### src/rtl/XT_UART.sv
// rtl/XT_UART.sv - shared types for the UART TX feeder
package XT_UART;

    typedef logic [7:0] uart_byte_t;

    typedef enum logic [1:0] {
        IDLE,
        ISSUE,
        WAIT_BUSY,
        WAIT_DONE
    } feeder_state_t;

endpackage

### src/rtl/sync_fifo.sv
// rtl/sync_fifo.sv - single-clock FIFO with flush and occupancy count
module sync_fifo #(
    parameter int WIDTH = 8,
    parameter int DEPTH = 8
) (
    input  logic                   clk_i,
    input  logic                   rst_n_i,
    input  logic                   push_i,
    input  logic [WIDTH-1:0]       wdata_i,
    input  logic                   pop_i,
    input  logic                   flush_i,
    output logic [WIDTH-1:0]       rdata_o,
    output logic [$clog2(DEPTH):0] level_o,
    output logic                   full_o,
    output logic                   empty_o
);

    localparam int AW = $clog2(DEPTH);

    logic [WIDTH-1:0] mem_q [DEPTH];
    logic [AW-1:0]    wr_ptr_q;
    logic [AW-1:0]    rd_ptr_q;
    logic [AW:0]      level_q;
    logic             do_push;
    logic             do_pop;

    assign full_o  = (level_q == (AW+1)'(DEPTH));
    assign empty_o = (level_q == '0);
    assign level_o = level_q;
    assign rdata_o = mem_q[rd_ptr_q];

    // A push on a full FIFO is refused even when a pop frees a slot this cycle.
    assign do_push = push_i && !full_o;
    assign do_pop  = pop_i && !empty_o;

    always_ff @(posedge clk_i) begin
        if (do_push && !flush_i) begin
            mem_q[wr_ptr_q] <= wdata_i;
        end
    end

    always_ff @(posedge clk_i) begin
        if (!rst_n_i || flush_i) begin
            wr_ptr_q <= '0;
            rd_ptr_q <= '0;
            level_q  <= '0;
        end else begin
            if (do_push) begin
                wr_ptr_q <= wr_ptr_q + 1'b1;
            end
            if (do_pop) begin
                rd_ptr_q <= rd_ptr_q + 1'b1;
            end
            case ({do_push, do_pop})
                2'b10:   level_q <= level_q + 1'b1;
                2'b01:   level_q <= level_q - 1'b1;
                default: level_q <= level_q;
            endcase
        end
    end

endmodule

### src/rtl/uart_tx_feeder.sv
// rtl/uart_tx_feeder.sv - byte queue that paces writes into the UART TX register
module uart_tx_feeder
    import XT_UART::*;
#(
    parameter int DEPTH        = 8,
    parameter int BUSY_TIMEOUT = 15
) (
    input  logic                   hb_clk,
    input  logic                   rst_n,
    input  logic                   s_valid,
    input  logic [7:0]             s_data,
    output logic                   s_ready,
    input  logic                   flush,
    input  logic                   uart_tx_ready,
    output logic                   uart_wen,
    output logic [7:0]             uart_wdata,
    output logic [$clog2(DEPTH):0] level,
    output logic                   empty,
    output logic                   idle,
    output logic                   byte_done,
    output logic                   timeout_err
);

    localparam int TW = $clog2(BUSY_TIMEOUT + 1);

    feeder_state_t state_q;
    logic [TW-1:0] timer_q;
    logic          wen_q;
    uart_byte_t    wdata_q;
    logic          done_q;
    logic          terr_q;
    logic          full;
    logic          push;
    logic          pop;
    uart_byte_t    head;

    assign s_ready = !full && !flush;
    assign push    = s_valid && s_ready;
    // Popping during a flush would issue a byte the flush is meant to drop.
    assign pop     = (state_q == IDLE) && !empty && uart_tx_ready && !flush;

    sync_fifo #(
        .WIDTH (8),
        .DEPTH (DEPTH)
    ) u_fifo (
        .clk_i   (hb_clk),
        .rst_n_i (rst_n),
        .push_i  (push),
        .wdata_i (s_data),
        .pop_i   (pop),
        .flush_i (flush),
        .rdata_o (head),
        .level_o (level),
        .full_o  (full),
        .empty_o (empty)
    );

    always_ff @(posedge hb_clk) begin
        if (!rst_n) begin
            state_q <= IDLE;
            timer_q <= '0;
            wen_q   <= 1'b0;
            wdata_q <= '0;
            done_q  <= 1'b0;
            terr_q  <= 1'b0;
        end else begin
            wen_q  <= 1'b0;
            done_q <= 1'b0;
            if (flush) begin
                terr_q <= 1'b0;
            end
            case (state_q)
                IDLE: begin
                    if (pop) begin
                        state_q <= ISSUE;
                        wen_q   <= 1'b1;
                        wdata_q <= head;
                    end
                end
                ISSUE: begin
                    state_q <= WAIT_BUSY;
                    timer_q <= '0;
                end
                WAIT_BUSY: begin
                    if (!uart_tx_ready) begin
                        state_q <= WAIT_DONE;
                    end else if (timer_q == TW'(BUSY_TIMEOUT)) begin
                        // UART never acknowledged the write: the byte is lost.
                        state_q <= IDLE;
                        if (!flush) begin
                            terr_q <= 1'b1;
                        end
                    end else begin
                        timer_q <= timer_q + 1'b1;
                    end
                end
                WAIT_DONE: begin
                    if (uart_tx_ready) begin
                        state_q <= IDLE;
                        done_q  <= 1'b1;
                    end
                end
                default: state_q <= IDLE;
            endcase
        end
    end

    assign uart_wen    = wen_q;
    assign uart_wdata  = wdata_q;
    assign byte_done   = done_q;
    assign timeout_err = terr_q;
    assign idle        = empty && (state_q == IDLE);

endmodule

### config.mk
export PLATFORM = ihp-sg13g2
export DESIGN_NAME = uart_tx_feeder
export DESIGN_NICKNAME = d
export VERILOG_FILES = /design/src/rtl/XT_UART.sv /design/src/rtl/sync_fifo.sv /design/src/rtl/uart_tx_feeder.sv
export SDC_FILE = /design/constraint.sdc
export NUM_CORES = 1
export LEC_CHECK = 0
export BUFFER_PORTS_ARGS = -buffer_cell sg13g2_buf_2
export CORE_ASPECT_RATIO = 0.9
export CORE_UTILIZATION = 50
export CTS_CLUSTER_DIAMETER = 100
export DETAILED_ROUTE_END_ITERATION = 6
export HOLD_SLACK_MARGIN = 0.02
export PLACE_DENSITY = 0.8
export SYNTH_ARGS = -nofsm -noshare
export SYNTH_HDL_FRONTEND = slang
export SYNTH_SLANG_ARGS = --single-unit
export TNS_END_PERCENT = 100
### constraint.sdc
create_clock -name hb_clk -period 1.5 [get_ports hb_clk]
set_clock_uncertainty 0.2 [all_clocks]
set_input_delay 0.375 -clock hb_clk [delete_from_list [all_inputs] [get_ports hb_clk]]
set_output_delay 0.375 -clock hb_clk [all_outputs]
set_load 0.1 [all_outputs]
Yosys cells after proc, flatten, opt, wreduce, memory -nomap -nowiden:

Memories as Yosys holds them, arrays and structs flattened. A register that Yosys moved wholly into a read port is not among the register bits.
Cells that the tools add are included.

* register bits after elaboration: 19
* bits in writable memories: 64
* output and inout bits: 18
* word-level logic and storage cells: 68
* memories: 1

Memory list
* u_fifo.mem_q: words 8, width 8, read ports 1, clocked after memory_dff 1, wr ports 1, RTL line sync_fifo.sv:20 `logic [WIDTH-1:0] mem_q [DEPTH];`

* add/subtract/negate cells: 5
* equality and inequality tests: 12
* mux-type cells: 18
* reduce and logical (&&, ||, !) cells: 24

Operators with widths (number)
* 4-bit case mux with 2 select lines: 2
* 1-bit logical AND: 9
* 1-bit 2-to-1 mux: 9
* 4-bit by 1-bit adder with 4-bit output (second input constant): 2
* 4-bit == test (second input constant): 2
* 2-bit 2-to-1 mux: 4
* 4-bit 2-to-1 mux: 2
* 2-bit case mux with 4 select lines: 1
* 3-bit by 1-bit adder with 3-bit output (second input constant): 2
* 2-bit == test (second input constant): 3
* 2-bit != test (second input constant): 3
* 2-bit AND reduction: 3
* 3-bit AND reduction: 2
* 1-bit logical NOT: 5
* 2-bit by 1-bit == test with 1-bit output (second input constant): 2
* 4-bit logical NOT: 1
* 2-bit nonzero test: 2
* 4-bit by 1-bit subtractor with 4-bit output (second input constant): 1
* 3-bit != test (second input constant): 1
* 2-bit logical NOT: 1
* 2-bit by 1-bit != test with 1-bit output (second input constant): 1
* 1-bit logical OR: 1

Logic depth before layout (Yosys ltp):

Gate-level depths: netlist of the first run.

* depth in word-level cells: 8
* depth in mapped cells: 6
* mapped depth without buffers: 5

By module:

Synthesis of the first run repeated with hierarchy kept, for this count alone.

* cell total of the unflattened synthesis: 339
* area, all modules: 8153.9 um^2

Modules (own cells, without submodules)
* sync_fifo: instances 1, cells an instance 251, area each 6662.5 um^2
* uart_tx_feeder: instances 1, cells an instance 88, area each 1491.4 um^2

Least setup slack after synthesis of the first run:

Ideal clock, no wire load.

* kind: register -> output
* start point: register u_fifo.level_q[0], in the netlist u_fifo.level_o[0]
* end point: output idle
* arrival: 3031 ps
* data required time: 925 ps
* setup slack: -2106 ps
* cell stages (with the launch flop): 4
* path buffers: 0
* cell sequence: dfrbpq_1 -> nor4_1 -> inv_1 -> nor3_1

* longest elaborated chain between the ends: 2

Ends and longest elaborated chain
* from (decl): RTL line sync_fifo.sv:23 `logic [AW:0] level_q;`
* from (signal assigned): RTL line sync_fifo.sv:55 `2'b10: level_q <= level_q + 1'b1;`
* from (signal assigned): RTL line sync_fifo.sv:56 `2'b01: level_q <= level_q - 1'b1;`
* from (signal assigned): RTL line sync_fifo.sv:57 `default: level_q <= level_q;`
* 4-bit logical NOT: RTL line sync_fifo.sv:28 `assign empty_o = (level_q == '0);`
* named net empty: RTL line uart_tx_feeder.sv:18 `output logic empty,`
* 1-bit logical AND: RTL line uart_tx_feeder.sv:112 `assign idle = empty && (state_q == IDLE);`
* to (decl): RTL line uart_tx_feeder.sv:19 `output logic idle,`

The timed path passes the listed nets, and every way through them passes these cells.

Final worst setup path of the first run:

* start point: register u_fifo.level_q[2], in the netlist u_fifo.level_o[2]
* end point: output idle

* longest elaborated chain between the ends: 2

Ends and longest elaborated chain (RTL line)
* 4-bit logical NOT: sync_fifo.sv:28
* 1-bit logical AND: uart_tx_feeder.sv:112

No other way between the ends.

==> impl_summary.md, run 1 <==
Setup path
STA puts the critical path data required time at 0.92 ns. The cell family contributing the most delay on the critical path is simple AND/OR/NAND/NOR gates. The kind of capture point of the worst setup path is a primary output.

The critical path contains buffers and inverters numbering 2 combined. The critical path goes through nor4_2 > inv_1 > nor3_2 > buf_8. STA classifies the critical path startpoint as a flip-flop. The highest cell delay on the worst timing path is 0.20 ns. By startpoint and endpoint, the worst setup path is classified as flip-flop to primary output. The worst-path cell with the longest stage delay is sg13g2_nor4_2. The largest fanout of any net on the critical path is 2. The worst path arrival time is 1.07 ns. The reg-to-reg setup timing slack is -0.02 ns.

STA
Setup repair after global routing could not meet its margin everywhere. The final hold violation count came to 0. The number of endpoints failing setup at the final stage is 13. Hold is met by 0.0704 ns. The highest clock rate is 0.606 GHz.

Once routing completed, OpenROAD measured the worst setup slack at -0.149 ns. The final critical-path required period is 1.65 ns. The final critical path takes up 110% of the cycle.

The final-report max-slew violation count is 0. The slew of the pin with the lowest slew margin is 0.268 ns. The number of max-fanout violations in the final report is 1. The normalized max-slew margin is 89.3%.

Drt
Detailed routing inserted a total of 2753 vias. The DRC violation count after routing is 0. The number of nets with antenna violations after detailed routing is 0.

For this block, the initial DRC count from the detailed router was 133. The wire length reported by the detailed router is 12.8 mm. The wire length on Metal2 is 7.31 mm. After detailed routing, the Metal4 layer carries 196 um of wire. The count of TritonRoute iterations in the first routing pass is 4. After detailed routing, the average wire length per cell comes to 26.0 um. The Metal3 wire length is 5.32 mm.

The number of vias per cell after detailed routing is 5.57.

Synthesis
A synthesized cell averages 24.6 um^2. Counting instances in the post-synthesis netlist gives the leading cell types as sg13g2_dfrbpq_1 (91), sg13g2_mux2_1 (64), sg13g2_a21oi_1 (19), sg13g2_o21ai_1 (19), sg13g2_mux4_1 (16). In the synthesized netlist, the number of instances is 308. The most frequent cell after synthesis is sg13g2_dfrbpq_1. Sorting the synthesized cells by area gives the leading types as sg13g2_dfrbpq_1 (59%), sg13g2_mux2_1 (15%), sg13g2_mux4_1 (8.1%), sg13g2_a21oi_1 (2.3%), sg13g2_o21ai_1 (2.3%).

In this run, synthesis produced a sequential element count of 91. For this run, the leading register cell type out of synthesis is sg13g2_dfrbpq_1. The share of Yosys cell area claimed by the top area cell type is 58.9%.

The count of synthesis-stage warnings from yosys is 1. The count of cell types in the netlist is 30. The area of the mapped netlist is 0.00756 mm^2. Summing the sequential cell areas from Yosys gives 58.9% of the chip area. Summed over all instances, the cell type with the most area after synthesis is sg13g2_dfrbpq_1.

Die
The number of rows in the core area is 30. The number of top-level design ports is 31. The initial cell density of the core is 51.6%. The horizontal extent of the die is 165 um. The area of the die is 0.0250 mm^2. The number of tapcells is 0. In this run the vertical extent of the chip is 152 um. The core region is 0.0146 mm^2.

Power
The leakage power is 382 nW. The peak supply drop is 5.74 mV. The cell area power density is 556 mW/mm^2.

Clock network
For the worst-skew pair, the clock arrives at the later sink with an insertion delay of 0.34 ns. The root buffer cell is sg13g2_buf_4. TritonCTS built the clock tree. Counting the buffers created by CTS gives 17. The number of buffers on the longest clock path is 2. The clock tree synthesis step divided the H-tree into 4 levels.

The clock transition at the register clock pins on the worst setup and hold paths after CTS is 0.04 ns. The number of clock sinks seen by CTS is 91.

Cells and area
The antenna cell count is 0. Of the cells placed in the final design, the portion with a size suffix greater than 1 is 19.2%. Relative to the synthesized area, the layout overhead comes to 26.8%. The fraction of the core area covered by cells at the end of the flow is 65.5%. The count of nets after finishing is 495.

Min path
The path type of the worst min-delay path is input port to flip-flop.

Place
The count of input and output buffers is 30. The placed wire-length estimate after detailed placement is 9.18 mm. The congestion estimate from routability-driven global placement came to 0.454.

GRT
Entering global routing, the biggest net connects 17 pins. The first global-routing pass estimated 19.9 mm of wire. The aggregate global-route resource usage is 7.13%.

The number of antenna violations at the first check in global routing is 0. The via count of the first global-routing pass is 2918. The total grt overflow is 0.

Job
The number of maximum-capacitance violations is 0.

Outcome
The run finished, with violations left. The checks that failed: max-fanout violations, negative setup slack.
final timing paths:
check / from / endpoint / depth (start not counted)
worst min register to register: timeout_err$_SDFF_PN0_ / timeout_err$_SDFF_PN0_ / 2
worst min-delay path: rst_n / uart_wdata[0]$_SDFFE_PN0P_ / 3
worst max register to register: u_fifo.level_o[2]$_SDFFE_PP0P_ / u_fifo.mem_q[0][1]$_DFFE_PP_ / 10
worst max-delay path: u_fifo.level_o[2]$_SDFFE_PP0P_ / idle / 4
flip-flops by register name, summed over array words and instances, names as in the netlist:
signal           flops
timer_q              4
u_fifo.rd_ptr_q      3
state_q              2
u_fifo.wr_ptr_q      3
uart_wen             1
timeout_err          1
u_fifo.level_o       4
byte_done            1
uart_wdata           8
u_fifo.mem_q        64
logic make-up (layout without fill, tap and decap cells):
logic type             count (synthesis)  count (layout)  share of synthesized area [%]
flip-flops                            91              91                           58.9
multiplexers                          80              80                           23.4
AND/OR/NAND/NOR                       65              65                           8.66
AO/OA/AOI/OAI                         42              42                           5.25
buffers and inverters                 22             118                           2.28
XOR/XNOR                               7               7                           1.34
other                                  1              91                         0.0960
cell usage in the layout (no fill, tap or decap), types with 12 or more instances in the layout:
master and n:
sg13g2_mux4_1 16, sg13g2_dfrbpq_1 87, sg13g2_nand2b_1 14, sg13g2_buf_1 32, sg13g2_mux2_1 64, sg13g2_buf_8 27, sg13g2_o21ai_1 19, sg13g2_tiehi 91
sg13g2_inv_1 12, sg13g2_buf_2 34, sg13g2_a21oi_1 18
through the flow:
| stage | area, um^2 | TNS (ns) | worst slack [ns] | cells | power (mW) |
|---|---|---|---|---|---|
| finish | 9590 | -0.498 | -0.149 | 494 | 5.33 |
| global route | 9590 | -7.26 | -0.223 | 494 | 5.50 |
| CTS | 9390 | -0.162 | -0.0952 | 486 | 5.34 |
| detailed placement | 8770 | -1.39 | -0.0736 | 450 | 3.83 |
| global placement | 8770 | -0.922 | -0.0554 | 450 | 3.81 |
| floorplan | 8250 | -9.84 | -0.865 | 398 | 3.73 |
layer usage:
| layer | up-vias | global-route usage, % | part of all wire (%) |
|---|---|---|---|
| Metal1 | 1479 | - | - |
| Metal2 | 1242 | 18.2 | 57 |
| Metal3 | 32 | 11.0 | 41 |
| Metal4 | 0 | 0 | 1.5 |
| Metal5 | - | 0 | 0 |
report_power, final:
| part | internal [mW] | total, mW | switching (mW) |
|---|---|---|---|
| combinational | 0.167 | 0.343 | 0.175 |
| clock | 0.882 | 1.51 | 0.625 |
| sequential | 3.44 | 3.48 | 0.0460 |
| total | 4.49 | 5.33 | 0.847 |
tightest hold or removal path: cells and delay by family:
family	cells	cell delay, ns
buf+inv	1	0.11
compound gates	2	0.09
cell type report:
| class | instances | area (um^2) |
|---|---|---|
| sequential | 91 | 4470 |
| timing repair buffer | 80 | 971 |
| tie | 91 | 660 |
| clock inverter | 5 | 27.2 |
| multi-input combinational | 194 | 2970 |
| inverter | 7 | 38.1 |
| fill | 667 | 5050 |
| clock buffer | 26 | 457 |
repair_timing:
action | in CTS | in global routing
pin swaps | 3 | 5
setup buffers | 5 | 9
endpoints found under the setup margin | 3 | 11
gates resized for setup | 13 | 22
hold buffers | 0 | 0
No activity file was read; power rests on OpenSTA's default activity.
==> run 2, diff against run 1 <==
SETUP_SLACK_MARGIN = 0.5   (was unset)
==> run 2 against run 1 <==
  * Flip-flop and latch count did not move
  * Critical path type unchanged
  * Final cell count up 9.5%
  * Wire length grew 37%
  * Worst setup slack got worse by 0.0026 ns
  * The flow still finishes with violations (max-fanout violations, negative setup slack)
  * Clock power increased by 3%
  * Utilization is 8.5 points higher
  * Register-to-register slack worse by 0.11 ns
  * Worst hold slack got worse by 0.0014 ns
  * Clock-buffer cell count is 1 higher
  * First-iteration DRC count is 87% higher
  * Non-clock buffer count up 46
  * Largest power group unchanged
==> impl_summary.md, run 2 (synthesis gave the netlist of run 1 again) <==
Drt
The number of vias per cell after detailed routing is 6.17 (+11%). The Metal3 wire length is 7.23 mm (+36%). The highest metal layer carrying signal wires in the routed design is Metal5. The total via count in the routed design is 3338 (+21%).

The count of TritonRoute iterations in the first routing pass came to 4 (unchanged). The DRC violation count after routing is 0 (unchanged). The wire length on Metal2 is 8.99 mm (+23%). The average wire length per cell after detail routing is 32.5 um (+25%).

The wire length reported by the detailed router is 17.6 mm (+37%). The detailed-routed wire length on Metal4 was 1.35 mm (+590%). The number of nets with antenna violations after detailed routing came to 0 (unchanged). The detailed router's first-iteration violation count is 249 (+87%).

Cells and area
The count of nets after finishing is 541 (+9.3%). The flip-flop count of the largest register after layout was 64 (unchanged). The antenna cell count is 0 (unchanged).

The fraction of the core area covered by cells at the end of the flow was 74.1% (+8.5 points). The relative area change from synthesis to final layout is 43.4%. The register with the most flip-flops in the final layout is u_fifo.mem_q. The library cells used most frequently in the layout, excluding fill and tap cells, are sg13g2_tiehi (91), sg13g2_dfrbpq_1 (73), sg13g2_mux2_1 (64). The fraction of layout cells with a size suffix above 1 is 27.2% (+7.9 points). The most common cell after layout, fill and taps aside is sg13g2_tiehi.

Die
The number of tapcells is 0 (unchanged). The horizontal extent of the die is 165 um (unchanged). The area of the die was 0.0250 mm^2 (unchanged). The number of rows in the core area is 30 (unchanged).

The area of the placeable core was 0.0146 mm^2 (unchanged). The initial cell density of the core is 51.6% (unchanged). The die span in y is 152 um (unchanged). The number of top-level design ports is 31 (unchanged).

Clock network
The TritonCTS clock tree is done. The insertion delay of the later-clocked pin in the worst-skew pair is 0.34 ns (about the same). The number of buffers inserted for hold repair after clock tree synthesis is 0 (unchanged). The H-tree level count came to 4 (unchanged). The number of clock sinks seen by CTS is 91 (unchanged). The root buffer cell chosen for the clock tree is sg13g2_buf_4.

The clock transition at the register clock pins on the worst setup and hold paths after CTS is 0.03 ns (about the same). The total clock buffers created by CTS is 17 (unchanged). The number of buffers on the longest clock path is 2 (unchanged).

Setup path
The critical path starts at u_fifo.level_o[1]$_SDFFE_PP0P_. The largest fanout of any net on the critical path is 3 (+1). The critical path goes through nor4_2 > inv_1 > nor3_2 > buf_8. The worst path arrival time is 1.08 ns (about the same). The largest individual stage delay along the critical path comes from the cell sg13g2_dfrbpq_2. The critical setup path kind is flip-flop to primary output. In this run the critical register-to-register path is launched from u_fifo.level_o[1]$_SDFFE_PP0P_. The startpoint class of the critical path is a flip-flop. The highest cell delay on the worst timing path is 0.21 ns (about the same). The kind of capture point of the worst setup path is a primary output. The data required time at the worst endpoint is 0.92 ns (about the same).

GRT
The aggregate global-route resource usage is 8.21% (+1.1 points). The total grt overflow came to 0 (unchanged). The pin count of the biggest net entering global routing is 17 (unchanged). The via count of the first global-routing pass is 3173 (+8.7%).

The wire length of the first global-routing pass came to 22.7 mm (+14%). The number of antenna violations at the first check in global routing came to 0 (unchanged).

Place
The count of input and output buffers came to 30 (unchanged). The placed wire-length estimate after detailed placement is 9.25 mm (+0.73%). The worst slack at placement is -0.115 ns (-0.0414 ns). The routability congestion estimate from global placement was 0.453 (-0.22%).

STA
The highest clock rate is 0.606 GHz (-0.15%). The number of endpoints failing setup at the final stage was 39 (+26). The normalized max-slew margin is 90.6% (+1.2 points). The number of max-fanout violations in the final report is 1 (unchanged). Setup repair after global routing could not meet its margin everywhere. The final-report max-slew violation count came to 0 (unchanged).

The slew of the pin with the lowest slew margin came to 0.237 ns (-0.0309 ns). The final critical-path required period is 1.65 ns (+0.00256 ns). The worst path setup slack after routing was -0.151 ns (-0.00256 ns). The share of the cycle needed by the critical path after routing is 110% (+0.17 points). The final hold violation count is 0 (unchanged).

Power
The cell-internal power is 4.55 mW (+1.3%). The leakage power is 355 nW (-7.1%). The net switching power is 930 uW (+9.9%). The cell area power density is 505 mW/mm^2 (-9.2%). The relative contribution of the clock network to total power is 28.3% (about the same).

The net switching fraction of the power is 17.0% (+1.1 points). The peak supply drop was 7.28 mV (+27%). The power share of the combinational group was 7.9% (+1.5 points).

The share of total power in sequential cells was 63.8% (-1.5 points).

Job
The number of maximum-capacitance violations came to 0 (unchanged).

Outcome
The flow ran to the end, but the final reports show violations. The checks that failed: max-fanout violations, negative setup slack.

Min path
The path type of the worst min-delay path is input port to flip-flop. The worst hold path begins at rst_n.
[run 2: cell count changes in the layout (fill, tap and decap cells not counted), moves of 5 or more]
cell	before	now
sg13g2_buf_8	27	44
sg13g2_a21oi_1	18	10
sg13g2_buf_4	11	3
sg13g2_buf_2	34	29
sg13g2_a21oi_2	2	10
sg13g2_buf_16	2	17
sg13g2_dfrbpq_2	4	18
sg13g2_dfrbpq_1	87	73
sg13g2_buf_1	32	60
[run 2: power groups by stage]
stage               combinational (mW)  sequential (mW)  clock (mW)
finish                           0.434             3.49        1.55
global route                     0.461             3.50        1.67
CTS                              0.371             3.49        1.54
detailed placement               0.311             3.52           0
global placement                 0.302             3.52           0
floorplan                        0.204             3.53           0
[run 2: layer usage]
metal | up-vias | GRT usage (%)
Metal1 | 1580 | -
Metal2 | 1603 | 21.3
Metal3 | 153 | 12.3
Metal4 | 2 | 0.0706
Metal5 | - | 0
[run 2: per-stage QoR]
stage,cell area (um^2),total power [mW],std cells,setup TNS (ns),hold slack [ns]
4_1_cts,10300,5.40,511,-0.221,0.0381
6_report,10800,5.48,541,-1.35,0.0689
5_1_grt,10800,5.63,541,-5.33,0.0513
2_1_floorplan,8280,3.74,398,-9.83,0.0601
3_5_place_dp,8790,3.84,450,-5.07,0.0852
3_3_place_gp,8790,3.82,450,-1.38,0.0745
[run 2: worst max-delay path: cells and delay by family, from the launching register on]
| family | cells | cell delay (ns) |
|---|---|---|
| simple gates | 2 | 0.30 |
| flops | 1 | 0.21 |
| buf+inv | 2 | 0.23 |
[run 2: final timing paths]
check | endpoint | depth (start not counted) | slack, ns
setup reg to reg | u_fifo.rd_ptr_q[2]$_SDFFE_PP0P_ | 9 | -0.13
setup / recovery | idle | 4 | -0.15
hold / removal | timer_q[0]$_SDFFE_PN0P_ | 3 | 0.07
hold reg to reg | timer_q[3]$_SDFFE_PN0P_ | 2 | 0.11
[run 2: area by class of cell]
cell class | count | area (um^2)
flip-flops and latches | 91 | 4490
fillers | 505 | 3800
multi-input cells | 194 | 3080
repair buffers | 126 | 2090
tie cells | 91 | 660
clock buffers | 27 | 464
inverters | 7 | 38.1
clock inverters | 5 | 27.2
[run 2: what timing repair did]
| action | 4_1_cts | 5_1_grt |
|---|---|---|
| setup buffers | 29 | 30 |
| resized for setup | 86 | 47 |
| endpoints found under the setup margin | 105 | 108 |
| pin swaps | 9 | 13 |
==> run 3, diff against run 2 <==
PLACE_DENSITY = unset   (was 0.8)
PLACE_DENSITY_LB_ADDON = 0.05   (was unset)
==> run 3 against run 2 <==
  * The flow still finishes with violations (max-fanout violations, negative setup slack)
  * Critical path type unchanged
  * Via count down 11%
  * Die area unchanged
  * Global-route usage down 0.35 points
  * Sequential share of layout area up 0.56 points
==> impl_summary.md, run 3 (synthesis gave the netlist of run 1 again) <==
Power
The leakage power came to 346 nW (-2.4%). The net switching fraction of the power came to 16.2% (-0.76 points). The cell area power density was 507 mW/mm^2 (+0.29%). The peak supply drop is 5.46 mV (-25%). The relative contribution of the clock network to total power is 28.1% (-0.2 points).

The cell-internal power was 4.55 mW (about the same). The net switching power is 881 uW (-5.3%). The power share of the combinational group was 7.5% (-0.4 points).

The share of total power in sequential cells is 64.4% (+0.6 points).

Setup path
Traced cell by cell, the critical path runs through nor4_2 > inv_1 > nor3_2 > buf_8. The depth of the worst register-to-register path was 9 (unchanged). The largest fanout of any net on the critical path was 3 (unchanged). The setup path with the least slack is of type flip-flop to primary output. The data required time at the worst endpoint is 0.92 ns (about the same). Broken down by cell family, the worst path's largest delay share belongs to simple AND/OR/NAND/NOR gates.

The worst path arrival time is 1.05 ns (-0.03 ns). The highest cell delay on the worst timing path is 0.20 ns (about the same). The worst path buffer plus inverter count was 2 (unchanged). The cell depth of the worst setup path was 4 (unchanged).

The worst-path cell with the longest stage delay is sg13g2_dfrbpq_2. The startpoint class of the critical path is a flip-flop. STA classifies the critical path endpoint as a primary output.

GRT
The pin count of the biggest net entering global routing is 17 (unchanged). The aggregate global-route resource usage is 7.86% (-0.35 points). The total grt overflow is 0 (unchanged).

The number of antenna violations at the first check in global routing is 0 (unchanged). The via count of the first global-routing pass came to 3229 (+1.8%). The wire length of the first global-routing pass was 22.1 mm (-2.7%).

Drt
The average wire length per cell after detail routing is 28.1 um (-13%). The detailed router's first-iteration violation count was 147 (-41%). The DRC violation count after routing is 0 (unchanged). The number of vias per cell after detailed routing is 5.64 (-8.6%). The number of nets with antenna violations after detailed routing is 0 (unchanged).

The total via count in the routed design is 2977 (-11%). The wire length reported by the detailed router was 14.8 mm (-16%). The count of TritonRoute iterations in the first routing pass is 4 (unchanged).

Clock network
The number of clock sinks seen by CTS is 91 (unchanged). The H-tree level count is 4 (unchanged). TritonCTS built the clock tree.

The insertion delay of the later-clocked pin in the worst-skew pair came to 0.33 ns (about the same). The number of buffers inserted for hold repair after clock tree synthesis came to 0 (unchanged). The root buffer cell chosen for the clock tree is sg13g2_buf_4. The number of buffers on the longest clock path is 2 (unchanged). The total clock buffers created by CTS is 17 (unchanged). The clock transition at the register clock pins on the worst setup and hold paths after CTS is 0.04 ns (about the same).

Die
The area of the placeable core came to 0.0146 mm^2 (unchanged). The number of rows in the core area was 30 (unchanged). The area of the die is 0.0250 mm^2 (unchanged). The number of top-level design ports was 31 (unchanged). The horizontal extent of the die is 165 um (unchanged). The die span in y is 152 um (unchanged). The number of tapcells is 0 (unchanged).

The initial cell density of the core was 51.6% (unchanged).

Cells and area
The library cell used most frequently in the layout, excluding fill and tap cells, is sg13g2_tiehi. The library cells used most frequently in the layout, excluding fill and tap cells, are sg13g2_tiehi (91), sg13g2_dfrbpq_1 (70), sg13g2_mux2_1 (64). The flip-flop count of the largest register after layout is 64 (unchanged). The count of nets after finishing was 528 (-2.4%). The area occupied by registers came to 0.00450 mm^2 (+0.12%). The antenna cell count is 0 (unchanged). The fraction of layout cells with a size suffix above 1 was 27.8% (+0.67 points).

The number of standard cells in the layout, taps in and fillers out is 528 (-2.4%). The count of fill cells added during filler insertion was 583 (+15%). The top register by number of flip-flops is u_fifo.mem_q. The relative area change from synthesis to final layout is 41.6%. The total area of multi-input combinational cells is 0.00302 mm^2 (-1.7%).

Place
The number of cells in the design after placement is 455 (+1.1%). The worst slack at placement came to -0.130 ns (-0.0154 ns). The count of input and output buffers is 30 (unchanged). The placed wire-length estimate after detailed placement came to 9.24 mm (-0.15%). The routability congestion estimate from global placement is 0.449 (-0.95%).

STA
The share of the cycle needed by the critical path after routing is 108% (-1.9 points). The slew of the pin with the lowest slew margin is 0.233 ns (-0.00350 ns). Setup repair after global routing could not meet its margin everywhere. The final hold violation count was 0 (unchanged).

The final-report max-slew violation count is 0 (unchanged). The worst path setup slack after routing is -0.122 ns (+0.0291 ns). The normalized max-slew margin was 90.7% (+0.14 points). The final critical-path required period is 1.62 ns (-0.0291 ns). The number of endpoints failing setup at the final stage is 16 (-59%). The number of max-fanout violations in the final report is 1 (unchanged).

The highest clock rate is 0.616 GHz (+1.8%).

Outcome
The final reports fail on max-fanout violations, negative setup slack. The run finished, with violations left.

Min path
The number of cells traversed by the worst hold path is 2 (-1). The worst hold path belongs to the class input port to flip-flop.

Job
The number of maximum-capacitance violations is 0 (unchanged).
[run 3: cell count changes in the layout (fill, tap and decap cells not counted), moves of 2 or more]
cell,before,now
sg13g2_buf_1,60,43
sg13g2_dfrbpq_1,73,70
sg13g2_a21oi_1,10,15
sg13g2_nor3_2,9,7
sg13g2_nor3_1,1,3
sg13g2_dfrbpq_2,18,21
sg13g2_buf_4,3,7
sg13g2_a21oi_2,10,5
[run 3: final timing paths]
path | from | endpoint | slack [ns]
min | s_data[2] | u_fifo.mem_q[6][2]$_DFFE_PP_ | 0.09
max reg2reg | u_fifo.level_o[0]$_SDFFE_PP0P_ | u_fifo.mem_q[2][6]$_DFFE_PP_ | -0.03
min reg2reg | timer_q[3]$_SDFFE_PN0P_ | timer_q[3]$_SDFFE_PN0P_ | 0.10
max | u_fifo.level_o[0]$_SDFFE_PP0P_ | idle | -0.12
[run 3: what timing repair did]
item	4_1_cts	5_1_grt
resized for setup	94	30
setup endpoints to repair	105	108
cloned	0	0
setup buffers	29	12
pin swaps	21	15
[run 3: power by group through the flow]
stage / sequential, mW / clock (mW) / combinational, mW
3_3_place_gp: 3.52 / 0 / 0.304
5_1_grt: 3.50 / 1.65 / 0.438
4_1_cts: 3.49 / 1.55 / 0.372
2_1_floorplan: 3.53 / 0 / 0.204
6_report: 3.49 / 1.53 / 0.407
3_5_place_dp: 3.53 / 0 / 0.307
[run 3: routing by layer]
| metal | track usage (%) | share of wire [%] | vias to the layer above | wire length [um] |
|---|---|---|---|---|
| Metal3 | 12.7 | 43 | 38 | 6410 |
| Metal2 | 19.1 | 54 | 1391 | 8080 |
| Metal1 | - | - | 1548 | - |
| Metal4 | 0.177 | 2.5 | 0 | 364 |
| Metal5 | 0 | 0 | - | 0 |
[run 3: layout make-up]
class                      instances  area share, %
sequential                        91           42.0
multi-input combinational        194           28.2
timing repair buffer             113           18.7
tie                               91           6.17
clock buffer                      27           4.34
inverter                           7          0.356
clock inverter                     5          0.254
[run 3: metrics by stage]
step	power, mW	hold slack [ns]	util (%)	instance area [um^2]	setup TNS (ns)
global route	5.59	0.0730	73.1	10700	-4.12
finish	5.43	0.0924	73.1	10700	-0.408
global placement	3.83	0.0761	60.4	8840	-3.60
CTS	5.42	0.0763	71.2	10400	-0.170
floorplan	3.74	0.0601	-	8280	-9.83
detailed placement	3.83	0.0835	60.4	8840	-4.58
